`src/rtl/glitch_sequencer_if.sv`:
```
// Control, configuration and status bundle between a glitch-schedule owner
// and the glitch_sequencer that drives the clock glitch mux.
interface glitch_sequencer_if #(
    parameter int CNT_W  = 16,
    parameter int RPT_W  = 4,
    parameter int MODE_W = 8
) ();
    logic              arm;
    logic              abort;
    logic              trigger;
    logic [CNT_W-1:0]  cfg_delay;
    logic [CNT_W-1:0]  cfg_width;
    logic [CNT_W-1:0]  cfg_gap;
    logic [RPT_W-1:0]  cfg_repeat;
    logic [MODE_W-1:0] cfg_mode;
    logic              glitch_en;
    logic [MODE_W-1:0] glitch_mode;
    logic              armed;
    logic              busy;
    logic              done;

    modport master (
        output arm, abort, trigger, cfg_delay, cfg_width, cfg_gap, cfg_repeat, cfg_mode,
        input  glitch_en, glitch_mode, armed, busy, done
    );

    modport slave (
        input  arm, abort, trigger, cfg_delay, cfg_width, cfg_gap, cfg_repeat, cfg_mode,
        output glitch_en, glitch_mode, armed, busy, done
    );
endinterface

```
`src/rtl/glitch_sequencer.sv`:
```
// Timed glitch-injection controller: after arm and a trigger edge, waits a delay,
// then emits (repeat+1) glitch pulses of a set width separated by a set gap.
module glitch_sequencer #(
    parameter int CNT_W  = 16,
    parameter int RPT_W  = 4,
    parameter int MODE_W = 8
) (
    input  logic         clk_in,
    input  logic         rst_n,
    glitch_sequencer_if.slave bus
);

    typedef enum logic [2:0] {
        ST_IDLE   = 3'd0,
        ST_ARMED  = 3'd1,
        ST_DELAY  = 3'd2,
        ST_GLITCH = 3'd3,
        ST_GAP    = 3'd4
    } state_t;

    localparam logic [CNT_W-1:0]  CNT_ZERO  = {CNT_W{1'b0}};
    localparam logic [CNT_W-1:0]  CNT_ONE   = {{(CNT_W-1){1'b0}}, 1'b1};
    localparam logic [RPT_W-1:0]  RPT_ZERO  = {RPT_W{1'b0}};
    localparam logic [RPT_W-1:0]  RPT_ONE   = {{(RPT_W-1){1'b0}}, 1'b1};
    localparam logic [MODE_W-1:0] MODE_ZERO = {MODE_W{1'b0}};

    state_t            state_r;
    logic              trig_s1_r;
    logic              trig_s2_r;
    logic              trig_s3_r;
    logic              edge_s;
    logic [CNT_W-1:0]  cnt_r;
    logic [CNT_W-1:0]  delay_r;
    logic [CNT_W-1:0]  width_r;
    logic [CNT_W-1:0]  gap_r;
    logic [RPT_W-1:0]  rpt_r;
    logic [MODE_W-1:0] mode_r;
    logic [CNT_W-1:0]  width_load_s;
    logic [CNT_W-1:0]  gap_load_s;
    logic              glitch_en_r;
    logic [MODE_W-1:0] glitch_mode_r;
    logic              armed_r;
    logic              busy_r;
    logic              done_r;

    // A zero width or gap behaves as one cycle, so the reload value saturates at 0.
    assign width_load_s = (width_r == CNT_ZERO) ? CNT_ZERO : (width_r - CNT_ONE);
    assign gap_load_s   = (gap_r   == CNT_ZERO) ? CNT_ZERO : (gap_r   - CNT_ONE);
    assign edge_s       = trig_s2_r & ~trig_s3_r;

    assign bus.glitch_en   = glitch_en_r;
    assign bus.glitch_mode = glitch_mode_r;
    assign bus.armed       = armed_r;
    assign bus.busy        = busy_r;
    assign bus.done        = done_r;

    // Trigger synchroniser plus history flop for rising-edge detection.
    always_ff @(posedge clk_in or negedge rst_n) begin
        if (!rst_n) begin
            trig_s1_r <= 1'b0;
            trig_s2_r <= 1'b0;
            trig_s3_r <= 1'b0;
        end else begin
            trig_s1_r <= bus.trigger;
            trig_s2_r <= trig_s1_r;
            trig_s3_r <= trig_s2_r;
        end
    end

    // Sequencer FSM with registered outputs that change on the same edge as the state.
    always_ff @(posedge clk_in or negedge rst_n) begin
        if (!rst_n) begin
            state_r       <= ST_IDLE;
            cnt_r         <= CNT_ZERO;
            delay_r       <= CNT_ZERO;
            width_r       <= CNT_ZERO;
            gap_r         <= CNT_ZERO;
            rpt_r         <= RPT_ZERO;
            mode_r        <= MODE_ZERO;
            glitch_en_r   <= 1'b0;
            glitch_mode_r <= MODE_ZERO;
            armed_r       <= 1'b0;
            busy_r        <= 1'b0;
            done_r        <= 1'b0;
        end else if (bus.abort) begin
            state_r       <= ST_IDLE;
            cnt_r         <= CNT_ZERO;
            glitch_en_r   <= 1'b0;
            glitch_mode_r <= MODE_ZERO;
            armed_r       <= 1'b0;
            busy_r        <= 1'b0;
            done_r        <= 1'b0;
        end else begin
            done_r <= 1'b0;
            case (state_r)
                ST_IDLE: begin
                    if (bus.arm) begin
                        delay_r <= bus.cfg_delay;
                        width_r <= bus.cfg_width;
                        gap_r   <= bus.cfg_gap;
                        rpt_r   <= bus.cfg_repeat;
                        mode_r  <= bus.cfg_mode;
                        state_r <= ST_ARMED;
                        armed_r <= 1'b1;
                        busy_r  <= 1'b1;
                    end else begin
                        state_r <= ST_IDLE;
                    end
                end
                ST_ARMED: begin
                    if (edge_s) begin
                        armed_r <= 1'b0;
                        if (delay_r == CNT_ZERO) begin
                            state_r       <= ST_GLITCH;
                            cnt_r         <= width_load_s;
                            glitch_en_r   <= 1'b1;
                            glitch_mode_r <= mode_r;
                        end else begin
                            state_r <= ST_DELAY;
                            cnt_r   <= delay_r - CNT_ONE;
                        end
                    end else begin
                        state_r <= ST_ARMED;
                    end
                end
                ST_DELAY, ST_GAP: begin
                    if (cnt_r == CNT_ZERO) begin
                        state_r       <= ST_GLITCH;
                        cnt_r         <= width_load_s;
                        glitch_en_r   <= 1'b1;
                        glitch_mode_r <= mode_r;
                    end else begin
                        cnt_r <= cnt_r - CNT_ONE;
                    end
                end
                ST_GLITCH: begin
                    if (cnt_r == CNT_ZERO) begin
                        glitch_en_r   <= 1'b0;
                        glitch_mode_r <= MODE_ZERO;
                        if (rpt_r != RPT_ZERO) begin
                            rpt_r   <= rpt_r - RPT_ONE;
                            state_r <= ST_GAP;
                            cnt_r   <= gap_load_s;
                        end else begin
                            state_r <= ST_IDLE;
                            busy_r  <= 1'b0;
                            done_r  <= 1'b1;
                        end
                    end else begin
                        cnt_r <= cnt_r - CNT_ONE;
                    end
                end
                default: begin
                    state_r       <= ST_IDLE;
                    cnt_r         <= CNT_ZERO;
                    glitch_en_r   <= 1'b0;
                    glitch_mode_r <= MODE_ZERO;
                    armed_r       <= 1'b0;
                    busy_r        <= 1'b0;
                end
            endcase
        end
    end

endmodule

```
`src/flat_wrapper.sv`:
```
// flat-port wrapper written by rule: the top's interface ports become plain ports
module glitch_sequencer_flat 
#(
    parameter int CNT_W  = 16,
    parameter int RPT_W  = 4,
    parameter int MODE_W = 8
)
  (clk_in, rst_n, bus_arm, bus_abort, bus_trigger, bus_cfg_delay, bus_cfg_width, bus_cfg_gap, bus_cfg_repeat, bus_cfg_mode, bus_glitch_en, bus_glitch_mode, bus_armed, bus_busy, bus_done);
  glitch_sequencer_if #(.CNT_W(CNT_W), .RPT_W(RPT_W), .MODE_W(MODE_W)) bus_i ();
  input  logic clk_in;
  input  logic rst_n;
  input wire logic [$bits(bus_i.arm)-1:0] bus_arm;
  input wire logic [$bits(bus_i.abort)-1:0] bus_abort;
  input wire logic [$bits(bus_i.trigger)-1:0] bus_trigger;
  input wire logic [$bits(bus_i.cfg_delay)-1:0] bus_cfg_delay;
  input wire logic [$bits(bus_i.cfg_width)-1:0] bus_cfg_width;
  input wire logic [$bits(bus_i.cfg_gap)-1:0] bus_cfg_gap;
  input wire logic [$bits(bus_i.cfg_repeat)-1:0] bus_cfg_repeat;
  input wire logic [$bits(bus_i.cfg_mode)-1:0] bus_cfg_mode;
  output wire logic [$bits(bus_i.glitch_en)-1:0] bus_glitch_en;
  output wire logic [$bits(bus_i.glitch_mode)-1:0] bus_glitch_mode;
  output wire logic [$bits(bus_i.armed)-1:0] bus_armed;
  output wire logic [$bits(bus_i.busy)-1:0] bus_busy;
  output wire logic [$bits(bus_i.done)-1:0] bus_done;
  assign bus_i.arm = bus_arm;
  assign bus_i.abort = bus_abort;
  assign bus_i.trigger = bus_trigger;
  assign bus_i.cfg_delay = bus_cfg_delay;
  assign bus_i.cfg_width = bus_cfg_width;
  assign bus_i.cfg_gap = bus_cfg_gap;
  assign bus_i.cfg_repeat = bus_cfg_repeat;
  assign bus_i.cfg_mode = bus_cfg_mode;
  assign bus_glitch_en = bus_i.glitch_en;
  assign bus_glitch_mode = bus_i.glitch_mode;
  assign bus_armed = bus_i.armed;
  assign bus_busy = bus_i.busy;
  assign bus_done = bus_i.done;
  glitch_sequencer #(.CNT_W(CNT_W), .RPT_W(RPT_W), .MODE_W(MODE_W)) u_core (.clk_in(clk_in), .rst_n(rst_n), .bus(bus_i));
endmodule
```
`config.mk`:
```
export PLATFORM = asap7
export DESIGN_NAME = glitch_sequencer_flat
export DESIGN_NICKNAME = d
export VERILOG_FILES = /design/src/rtl/glitch_sequencer_if.sv /design/src/rtl/glitch_sequencer.sv /design/src/flat_wrapper.sv
export SDC_FILE = /design/constraint.sdc
export NUM_CORES = 1
export LEC_CHECK = 0
export BUFFER_PORTS_ARGS = -buffer_cell BUFx4_ASAP7_75t_R
export CAP_MARGIN = 40
export CORE_AREA = 3 3 18.2 18.4
export CORNER = TC
export DETAILED_ROUTE_END_ITERATION = 12
export DIE_AREA = 0 0 21.2 21.4
export PLACE_DENSITY = 0.62
export SYNTH_ARGS = -nofsm -noshare
export SYNTH_HDL_FRONTEND = slang
export SYNTH_SLANG_ARGS = --single-unit
```
`constraint.sdc`:
```
# times in ps, capacitances in fF
create_clock -name clk_in -period 410 [get_ports clk_in]
set_input_delay 82 -clock clk_in [delete_from_list [all_inputs] [get_ports clk_in]]
set_output_delay 82 -clock clk_in [all_outputs]
set_load 1 [all_outputs]
```
### Word level (Yosys, flattened, before mapping)

Cells that the tools add are included.

* word-level logic and storage cells: 102
* register bits after elaboration: 94
* bits of input ports: 65
* output and inout port bits: 12

* multiplexer cells: 45
* eq/ne operators: 17
* reductions and logical operators: 17
* bitwise gates (word level): 3
* add/subtract/negate cells: 5

Operators with widths (number)
* two-way mux 16 bit: 8
* zero test 16 bit: 4
* one-hot mux 16 bit (4 select lines): 1
* subtractor 16 x 1 -> 16 bit (second input constant): 4
* two-way mux 8 bit: 5
* one-hot mux 8 bit (4 select lines): 1
* two-way mux 1 bit: 17
* two-way mux 3 bit: 4
* two-way mux 4 bit: 3
* != test 3 x 2 -> 1 bit (second input constant): 4
* one-hot mux 3 bit (4 select lines): 1
* AND reduction 5 bit: 2
* AND reduction 3 bit: 3
* != test 2 x 1 -> 1 bit (second input constant): 4
* one-hot mux 4 bit (2 select lines): 1
* equality test 3 x 2 -> 1 bit (second input constant): 2
* != test 3 bit (second input constant): 2
* one-hot mux 1 bit (3 select lines): 2
* OR reduction 3 bit: 2
* != test 2 bit (second input constant): 2
* != test 4 bit (second input constant): 1
* one-hot mux 1 bit (4 select lines): 1
* AND reduction 4 bit: 1
* nonzero test 4 bit: 1
* other kinds (10): 11

### Logic depth before layout (Yosys ltp)

Gate-level depths: netlist of the first run.

* word-level depth: 6
* mapped depth: 8
* gate-level depth less buffers: 6

### Worst setup path before layout of the first run

OpenSTA, ideal clock, no wires.

* path type: reg-to-reg
* start: register u_core.delay_r[2]
* end: register u_core.glitch_mode_r[0], in the netlist u_core.bus.glitch_mode[0]
* cell stages (with the launch flop): 9
* library setup time: 26.9 ps
* slack: 82.7 ps
* path buffers: 2
* data required time: 383.1 ps
* period minus slack after synthesis: 327.3 ps
* arrival: 300.4 ps
* cells stage by stage: DFFASRHQNx1 AND4x1 BUFx3 AND5x2 NAND3x1 AO221x1 BUFx2 OR3x1 OAI21x1

* word-level cells in the longest chain between the ends: 3

Ends and longest elaborated chain
* from (decl): RTL line glitch_sequencer.sv:33 `logic [CNT_W-1:0] delay_r;`
* from (signal assigned): RTL line glitch_sequencer.sv:98 `delay_r <= bus.cfg_delay;`
* zero test 16 bit: RTL line glitch_sequencer.sv:113 `if (delay_r == CNT_ZERO) begin`
* != test 3 x 2 -> 1 bit (no line)
* AND reduction 5 bit (no line)
* to (signal assigned): RTL line glitch_sequencer.sv:117 `glitch_mode_r <= mode_r;`
* to (signal assigned): RTL line glitch_sequencer.sv:131 `glitch_mode_r <= mode_r;`
* to (decl): RTL line glitch_sequencer.sv:41 `logic [MODE_W-1:0] glitch_mode_r;`

Every way passes these cells.
A chain may end at the register's enable or synchronous reset.

### Final worst setup path of the first run

* start: register u_core.cnt_r[1]
* end: register u_core.cnt_r[2]

* word-level cells in the longest chain between the ends: 4
* elaborated cells on any way between the ends: 8
* classes of those cells: add/sub: 1; eq/ne: 1; mux: 4; reduce/logical: 2

Ends and longest elaborated chain
* from (decl): RTL line glitch_sequencer.sv:32 `logic [CNT_W-1:0] cnt_r;`
* from (signal assigned): RTL line glitch_sequencer.sv:115 `cnt_r <= width_load_s;`
* from (signal assigned): RTL line glitch_sequencer.sv:120 `cnt_r <= delay_r - CNT_ONE;`
* from (signal assigned): RTL line glitch_sequencer.sv:129 `cnt_r <= width_load_s;`
* subtractor 16 x 1 -> 16 bit or zero test 16 bit (tied branches)
* two-way mux 16 bit (on tied branches): RTL line glitch_sequencer.sv:137, glitch_sequencer.sv:127
* one-hot mux 16 bit (4 select lines): RTL line glitch_sequencer.sv:95 `case (state_r)`
* two-way mux 16 bit: RTL line glitch_sequencer.sv:85 `end else if (bus.abort) begin`

Parallel ways exist; a longest one is shown, timed or not.

==> impl_metrics.py, run 1 <==
metrics = {
    "global_route": {
        "overflow": 0,
        "grt_use_m3_pct": 11.8,
        "m2_usage_pct": 12.1,
        "grt_pass1_wl_um": 3390,
        "globalRoutem4Util_pct": 1.96,
        "grt_max_degree": 64,
        "grt_pass1_vias": 6197,
        "busiest_layer": "M2",
        "grt_use_total_pct": 5.80,
    },
    "floorplanning": {
        "num_rows": 56,
        "die_h_um": 21.4,
        "die_area_um2": 454,
        "start_util_pct": 39.6,
        "pin_count": 77,
        "fp.dieW_um": 21.2,
        "core_um2": 229,
    },
    "cts": {
        "htree_levels": 3,
        "cts_tree": "built",
        "postCtsHoldBufs": 0,
        "root_buffer": "BUFx4",
        "clk_pin_slew_ps": 31,
        "cts.sinks": 94,
        "clkLatencyLatePin_ps": 69,
        "ctsResizeCount": 0,
        "clockBufferDepth": 2,
        "cts_made_buffers": 9,
        "postCtsSetupBuffers": 0,
    },
    "place": {
        "pre_cts_ws_ps": 52.3,
        "dpl_cell_area_um2": 105,
        "post-dp-hpwl_um": 1770,
        "io_buffers": 76,
        "dp_cells": 909,
        "gp_congestion": 0.582,
    },
    "final_layout": {
        "area_growth_pct": 17.0,
        "antennaDiodeCount": 0,
        "layout.nets": 873,
        "finalNonFillerCells": 925,
        "drive_gt1_share_pct": 29.4,
        "final_area_um2": 106,
        "post-route-util_pct": 46.4,
    },
    "logic_synthesis": {
        "ys_ff_latch": 94,
        "postSynthAreaPerCell_um2": 0.140,
        "synthArstFlopShare_pct": 100,
        "postSynthCellCount": 648,
        "ys_types": 41,
        "yosysWarnings": 1,
        "yosysTopAreaCell": "DFFASRHQNx1",
        "ys.flop_type": "DFFASRHQNx1",
        "yosysTopAreaCellShare_pct": 39.2,
        "netlist_area_um2": 91.0,
        "yosysSeqAreaShare_pct": 39.2,
        "ys_top_cells_by_area": "DFFASRHQNx1 (39%), AO21x1 (9.8%), NOR2x1 (6.3%)",
    },
    "route": {
        "drt_iter0_drc": 191,
        "wl_um": 2250,
        "routedWlPerCell_um": 2.43,
        "drt_first_pass_iters": 4,
        "drc": 0,
        "antenna_left": 0,
        "via_per_inst": 7.47,
        "vias": 6907,
    },
    "power": {
        "ir_drop_mv": 1.93,
        "powerDensity_nw_per_um2": 8370,
        "p_leak_nw": 74.5,
        "total_power_mw": 0.891,
    },
    "timing": {
        "tightest_slew_ps": 193,
        "finalCriticalPeriod_ps": 368,
        "fin_worst_skew_ps": 5.31,
        "slew_viol_final": 0,
        "period_share_pct": 89.8,
        "finalSetupTns_ps": 0,
        "layout_setup_ws_ps": 41.8,
        "timing.hold.ws_ps": 17.0,
        "clock.fmax_ghz": 2.72,
        "slew_headroom_pct": 39.6,
        "setup_viol": 0,
        "finalHoldViolCount": 0,
        "rsz0062_at_grt": "false",
    },
    "outcome": {
        "status": "completed",
    },
    "critical_path": {
        "cp-end-kind": "flop",
        "cp_cell_sequence": "AND5x2 > BUFx3 > AND4x2 > AO22x2 > NOR2x1 > OA211x2 > OR3x1",
        "path_max_fanout": 13,
        "critical_path_class": "reg2reg",
        "cp.arrival_ps": 435,
        "crit_slowest_cell": "DFFASRHQNx1",
        "cp_slowest_stage_delay_ps": 81,
        "worstSetupStartpointType": "flop",
        "cp.required_ps": 477,
    },
    "job": {
        "maxCapViolations": 0,
    },
    "hold_path": {
        "hold_path.class": "in2reg",
    },
}
[worst max-delay path, delay by kind of cell (launching register included)]
| family | cells | cell delay [ps] |
|---|---|---|
| flops | 1 | 81 |
| simple gates | 4 | 160 |
| buf+inv | 1 | 32 |
| compound gates | 2 | 90 |
[cell type report]
class                   instances  area, um2
fillers                      1216        123
multi-input cells             471       50.2
tie cells                      94       4.11
well taps                     112       3.27
repair buffers                 97       9.83
inverters                      41       1.79
flip-flops and latches         94       35.6
clock inverters                 6      0.569
clock buffers                  10      0.991
[synth_stat cells, types with 7 or more instances]
cell	number
AOI21x1	15
BUFx3	7
BUFx2	31
AND4x2	7
OA211x2	15
DFFASRHQNx1	94
OAI21x1	15
AO21x1	102
AND4x1	30
AO22x1	10
AND5x1	8
AND2x2	26
OR2x2	8
NAND2x1	20
OA21x2	22
NOR2x1	65
INVx1	41
XNOR2x2	29
OR3x1	15
AND3x1	33
[cell usage in the layout, fill, tap and decap left out, types with 2 or more instances in the layout]
cell type	synthesis	layout
AND2x2	26	26
AND3x1	33	33
AND4x1	30	30
AND4x2	7	7
AND5x1	8	8
AND5x2	4	4
AO211x2	3	3
AO21x1	102	102
AO221x1	6	6
AO22x1	10	10
AO32x1	5	5
AOI21x1	15	15
AOI221x1	2	2
BUFx3	7	18
BUFx4	1	85
BUFx6f	2	2
DFFASRHQNx1	94	94
INVx1	41	41
INVx4	0	2
INVx5	0	2
NAND2x1	20	20
NAND3x1	6	6
NOR2x1	65	65
OA211x2	15	15
OA21x2	22	22
OAI21x1	15	15
OAI22x1	5	5
OR2x2	8	8
OR3x1	15	15
OR4x1	5	5
TIEHIx1	1	94
XNOR2x2	29	29
XOR2x2	6	6
[per-layer routing]
metal | routed length, um | up-vias | part of all wire [%]
M1 | - | 2536 | -
M2 | 807 | 3864 | 36
M3 | 1100 | 419 | 49
M4 | 213 | 88 | 9.5
M5 | 121 | 0 | 5.4
M6 | 0 | 0 | 0
M7 | 0 | - | 0
[report_power, final]
part | leakage (nW) | switching, mW | internal, mW
logic | 57.2 | 0.186 | 0.205
registers | 15.5 | 0.0714 | 0.277
clock network | 1.83 | 0.101 | 0.0504
[logic make-up after synthesis]
kind of cell / count (synthesis) / synth area share, %
AO/OA/AOI/OAI: 206 / 24.3
XOR/XNOR: 35 / 6.17
buffers and inverters: 82 / 5.56
flip-flops: 94 / 39.2
other: 1 / 0.0481
AND/OR/NAND/NOR: 230 / 24.8
[worst paths after layout]
check | to | cells after the start | slack, ps | from
setup / recovery | u_core.cnt_r[2] | 7 | 42 | u_core.cnt_r[1]
hold / removal | u_core.trig_s1_r | 1 | 17 | bus_trigger
setup reg to reg | u_core.cnt_r[2] | 7 | 42 | u_core.cnt_r[1]
hold reg to reg | u_core.trig_s2_r | 1 | 45 | u_core.trig_s1_r
max in group asynchronous | u_core.gap_r[0] | 2 | 264 | rst_n
min in group asynchronous | u_core.bus.glitch_mode[1] | 1 | 27 | rst_n
[registers in the layout, summed over array words and instances, names as in the netlist]
signal and flops:
u_core.cnt_r 16, u_core.delay_r 16, u_core.gap_r 16, u_core.width_r 16, u_core.bus.glitch_mode 8, u_core.mode_r 8
u_core.rpt_r 4, u_core.state_r 3, u_core.bus.armed 1, u_core.bus.busy 1, u_core.bus.done 1, u_core.bus.glitch_en 1
u_core.trig_s1_r 1, u_core.trig_s2_r 1, u_core.trig_s3_r 1
Note: power is estimated with default switching activity, not from simulation.
==> run 2: changes to the inputs <==
- clock period: 410 -> 450 ps (I/O delays scaled with it)
==> impl_metrics.py, run 2 (same netlist as run 1, synthesis figures left out) <==
metrics = {
    "floorplanning": {
        "die_h_um": 21.4,
        "start_util_pct": 39.6,
        "die_area_um2": 454,
        "num_rows": 56,
        "core_um2": 229,
        "pin_count": 77,
        "fp.dieW_um": 21.2,
    },
    "power": {
        "ir_drop_mv": 1.97,
        "powerDensity_nw_per_um2": 7700,
        "p_clk_share_pct": 19.1,
        "total_power_mw": 0.818,
        "p_int_mw": 0.487,
        "combPwrFrac_pct": 41.8,
        "pwr-share-seq_pct": 39.2,
        "p_leak_nw": 72.8,
        "swShare_pct": 40.5,
        "p_sw_mw": 0.331,
    },
    "hold_path": {
        "hold_start": "bus_trigger",
        "whs_endpoint": "u_core.trig_s1_r",
        "hold_path.class": "in2reg",
        "hold_depth": 1,
    },
    "critical_path": {
        "cp-end-kind": "flop",
        "crit_slowest_cell": "DFFASRHQNx1",
        "cp.required_ps": 500,
        "cp_cell_sequence": "AND4x1 > AND5x2 > NAND3x1 > AO221x1 > OR3x1 > OAI21x1",
        "r2r-start": "u_core.delay_r[2]",
        "path_max_fanout": 14,
        "cp_slowest_stage_delay_ps": 80,
        "r2r_cells": 6,
        "cp.arrival_ps": 444,
        "reg2reg_to": "u_core.bus.glitch_mode[7]",
        "worstSetupStartpointType": "flop",
        "rrSetupSlack_ps": 56,
        "critical_path_class": "reg2reg",
    },
    "place": {
        "post-dp-hpwl_um": 1690,
        "gp_congestion": 0.557,
        "io_buffers": 76,
        "dpl_cell_area_um2": 104,
    },
    "outcome": {
        "status": "completed",
    },
    "final_layout": {
        "post-route-util_pct": 46.3,
        "final_area_um2": 106,
        "drive_gt1_share_pct": 28.1,
        "area_growth_pct": 16.7,
        "final_cell_mix": "AO21x1 (102), DFFASRHQNx1 (94), TIEHIx1 (94)",
        "final_common_cell": "AO21x1",
        "antennaDiodeCount": 0,
        "layout.nets": 858,
    },
    "job": {
        "maxCapViolations": 0,
    },
    "timing": {
        "slew_viol_final": 0,
        "clock.fmax_ghz": 2.54,
        "finalSetupTns_ps": 0,
        "period_share_pct": 87.6,
        "timing.hold.ws_ps": 23.3,
        "finalCriticalPeriod_ps": 394,
        "setup_viol": 0,
        "tightest_slew_ps": 189,
        "fin_worst_skew_ps": 5.71,
        "finalHoldViolCount": 0,
        "slew_headroom_pct": 41.1,
        "rsz0062_at_grt": "false",
    },
    "global_route": {
        "grt_use_total_pct": 5.72,
        "grt_max_degree": 68,
        "overflow": 0,
        "grt_pass1_vias": 6117,
        "grt_pass1_wl_um": 3350,
    },
    "cts": {
        "clockBufferDepth": 2,
        "htree_levels": 3,
        "postCtsHoldBufs": 0,
        "postCtsSetupBuffers": 0,
        "clkLatencyLatePin_ps": 70,
        "root_buffer": "BUFx4",
        "clk_pin_slew_ps": 33,
        "ctsResizeCount": 0,
        "cts.sinks": 94,
        "cts_tree": "built",
        "cts_made_buffers": 9,
    },
    "route": {
        "vias": 6751,
        "routedWlPerCell_um": 2.40,
        "wl_um": 2180,
        "drt_iter0_drc": 198,
        "drt_first_pass_iters": 4,
        "drc": 0,
        "antenna_left": 0,
        "via_per_inst": 7.42,
    },
}
run 2: worst max path at each step:
stage,start,end,cells past startpoint
after floorplan,u_core.delay_r[2],u_core.bus.glitch_mode[0],8
after global placement,u_core.delay_r[2],u_core.bus.glitch_mode[5],6
after detailed placement,u_core.delay_r[2],u_core.bus.glitch_mode[0],6
after CTS,u_core.delay_r[2],u_core.bus.glitch_mode[0],6
after global routing,u_core.delay_r[2],u_core.bus.glitch_mode[7],6
final,u_core.delay_r[2],u_core.bus.glitch_mode[7],6
run 2: metal layers:
layer / GRT usage [%] / share of wire, % / routed length (um) / vias up
M1: - / - / - / 2506
M2: 12.1 / 36 / 783 / 3757
M3: 11.4 / 49 / 1060 / 414
M4: 2.07 / 9.7 / 212 / 72
M5: 2.26 / 5.7 / 124 / 2
M6: 0 / 0 / 0 / 0
M7: 0 / 0 / 0 / -
run 2: cell type report:
type	count	area (um2)
fillers	1148	123
repair buffers	82	8.51
flip-flops and latches	94	35.6
multi-input cells	471	50.2
inverters	41	1.79
tie cells	94	4.11
clock inverters	6	1.50
clock buffers	10	1.12
well taps	112	3.27
run 2: worst max-delay path, delay by kind of cell, from the launching register on:
| kind | cells | cell delay (ps) |
|---|---|---|
| flops | 1 | 80 |
| simple gates | 4 | 209 |
| compound gates | 2 | 81 |
run 2: through the flow:
stage	cells	setup WS [ps]
finish	910	55.6
global placement	894	69.2
CTS	910	60.9
detailed placement	894	62.0
floorplan	741	123
global route	910	45.6
run 2: power groups by stage:
stage | clock, mW | combinational, mW | sequential, mW
2_1_floorplan | 0 | 0.302 | 0.308
3_3_place_gp | 0 | 0.335 | 0.326
3_5_place_dp | 0 | 0.339 | 0.326
4_1_cts | 0.159 | 0.340 | 0.320
5_1_grt | 0.166 | 0.357 | 0.325
6_report | 0.156 | 0.342 | 0.320
==> run 3: changes to the inputs <==
- CTS_BUF_LIST: unset -> BUFx4_ASAP7_75t_R BUFx8_ASAP7_75t_R
- PLACE_DENSITY: 0.62 -> 0.65
- SLEW_MARGIN: unset -> 5
- clock period: 450 -> 360 ps (I/O delays scaled with it)
==> impl_metrics.py, run 3 (same netlist as run 1, synthesis figures left out) <==
metrics = {
    "critical_path": {
        "rrSetupSlack_ps": 27,
        "critPathLaunch": "u_core.cnt_r[4]",
        "cp.required_ps": 426,
        "worstSetupStartpointType": "flop",
        "reg2reg_to": "u_core.cnt_r[14]",
        "r2r-start": "u_core.cnt_r[4]",
        "critical_path_class": "reg2reg",
        "r2r_cells": 7,
        "cp.arrival_ps": 399,
        "path_max_fanout": 12,
        "worstSetupEndpoint": "u_core.cnt_r[14]",
        "cp-end-kind": "flop",
    },
    "route": {
        "dr_wl_m3_um": 1040,
        "dr_wl_m4_um": 207,
        "wl_um": 2180,
        "drc": 0,
        "drt_iter0_drc": 192,
        "vias": 6841,
        "routedWlPerCell_um": 2.27,
        "antenna_left": 0,
        "drt_first_pass_iters": 4,
        "wl_m2_um": 809,
        "via_per_inst": 7.15,
    },
    "final_layout": {
        "final_common_cell": "AO21x1",
        "fillers": 1210,
        "area_growth_pct": 20.6,
        "antennaDiodeCount": 0,
        "drive_gt1_share_pct": 32.1,
        "multi_input_area_um2": 50.2,
        "layout.nets": 905,
        "finalNonFillerCells": 957,
        "final_cell_mix": "AO21x1 (102), DFFASRHQNx1 (94), TIEHIx1 (94)",
        "register_area_um2": 35.6,
    },
    "place": {
        "gp_congestion": 0.554,
        "io_buffers": 76,
        "post-dp-hpwl_um": 1710,
        "dp_cells": 940,
    },
    "global_route": {
        "grt_pass1_vias": 6147,
        "grt_max_degree": 57,
        "overflow": 0,
        "grt_pass1_wl_um": 3310,
        "grt_use_total_pct": 5.69,
    },
    "timing": {
        "fin_worst_skew_ps": 6.28,
        "tightest_slew_ps": 163,
        "slew_headroom_pct": 49.2,
        "finalSetupTns_ps": 0,
        "finalCriticalPeriod_ps": 333,
        "period_share_pct": 92.5,
        "clock.fmax_ghz": 3.00,
        "rsz0062_at_grt": "false",
        "setup_viol": 0,
        "slew_viol_final": 0,
        "finalHoldViolCount": 0,
    },
    "power": {
        "p_leak_nw": 79.5,
        "p_clk_share_pct": 17.6,
        "swShare_pct": 40.0,
        "pwr-share-seq_pct": 35.5,
        "powerDensity_nw_per_um2": 9610,
        "combPwrFrac_pct": 46.8,
        "p_sw_mw": 0.422,
        "ir_drop_mv": 2.62,
        "p_int_mw": 0.632,
    },
    "floorplanning": {
        "core_um2": 229,
        "pin_count": 77,
        "fp.dieW_um": 21.2,
        "start_util_pct": 39.6,
        "num_rows": 56,
        "die_h_um": 21.4,
        "die_area_um2": 454,
    },
    "job": {
        "maxCapViolations": 0,
    },
    "cts": {
        "clockBufferDepth": 2,
        "root_buffer": "BUFx4",
        "clkLatencyLatePin_ps": 70,
        "htree_levels": 3,
        "cts_made_buffers": 9,
        "ctsResizeCount": 0,
        "clk_pin_slew_ps": 33,
        "cts.sinks": 94,
        "cts_tree": "built",
    },
    "outcome": {
        "status": "completed",
    },
    "hold_path": {
        "hold_path.class": "in2async",
    },
}
[run 3: stage by stage]
stage	util [%]	hold slack (ps)	cell area [um2]	worst slack, ps	power (mW)
6_report	47.8	14.9	110	27.0	1.05
5_1_grt	47.8	13.9	110	17.0	1.09
4_1_cts	47.8	2.42	110	27.8	1.06
3_5_place_dp	47.0	47.6	108	20.2	0.873
3_3_place_gp	47.0	47.7	108	24.2	0.872
2_1_floorplan	-	46.6	95.0	32.7	0.763
[run 3: how the worst min path moves through the flow]
| stage | startpoint | to | slack [ps] |
|---|---|---|---|
| floorplan | u_core.trig_s1_r | u_core.trig_s2_r | 47 |
| global placement | u_core.trig_s1_r | u_core.trig_s2_r | 48 |
| detailed placement | u_core.trig_s1_r | u_core.trig_s2_r | 48 |
| CTS | bus_trigger | u_core.trig_s1_r | 2 |
| global route | bus_trigger | u_core.trig_s1_r | 14 |
| finish | rst_n | u_core.bus.glitch_mode[5] | 15 |
[run 3: cell type report]
| cell class | count | share of cell area [%] |
|---|---|---|
| clock buffers | 9 | 0.837 |
| clock inverters | 7 | 0.917 |
| inverters | 41 | 1.63 |
| multi-input cells | 471 | 45.8 |
| flip-flops and latches | 94 | 32.5 |
| well taps | 112 | 2.98 |
| tie cells | 94 | 3.75 |
| repair buffers | 129 | 11.7 |
[run 3: routing by layer]
metal,share of wire [%],up-vias,global-route usage (%)
M1,-,2600,-
M2,37,3770,12.6
M3,48,390,10.9
M4,9.5,77,1.72
M5,5.7,4,2.58
M6,0,0,0
M7,0,-,0
[run 3: power by group through the flow]
stage,clock network [mW],logic (mW),registers [mW]
global route,0.199,0.515,0.380
floorplan,0,0.378,0.385
CTS,0.189,0.492,0.375
detailed placement,0,0.490,0.383
finish,0.186,0.494,0.375
global placement,0,0.489,0.383
[run 3: worst max-delay path: stages, from the launching register on]
cell and delay, ps:
DFFASRHQNx1 74, AND5x2 64, AND4x2 44, NAND2x1 26, BUFx3 34, OR3x1 30
AO32x1 32, AO21x1 22
[run 3: timing repair]
item | in CTS | in global routing
endpoints found under the hold margin | 0 | 1
setup buffers | 0 | 0
endpoints found under the setup margin | 0 | 0
hold buffers | 0 | 1
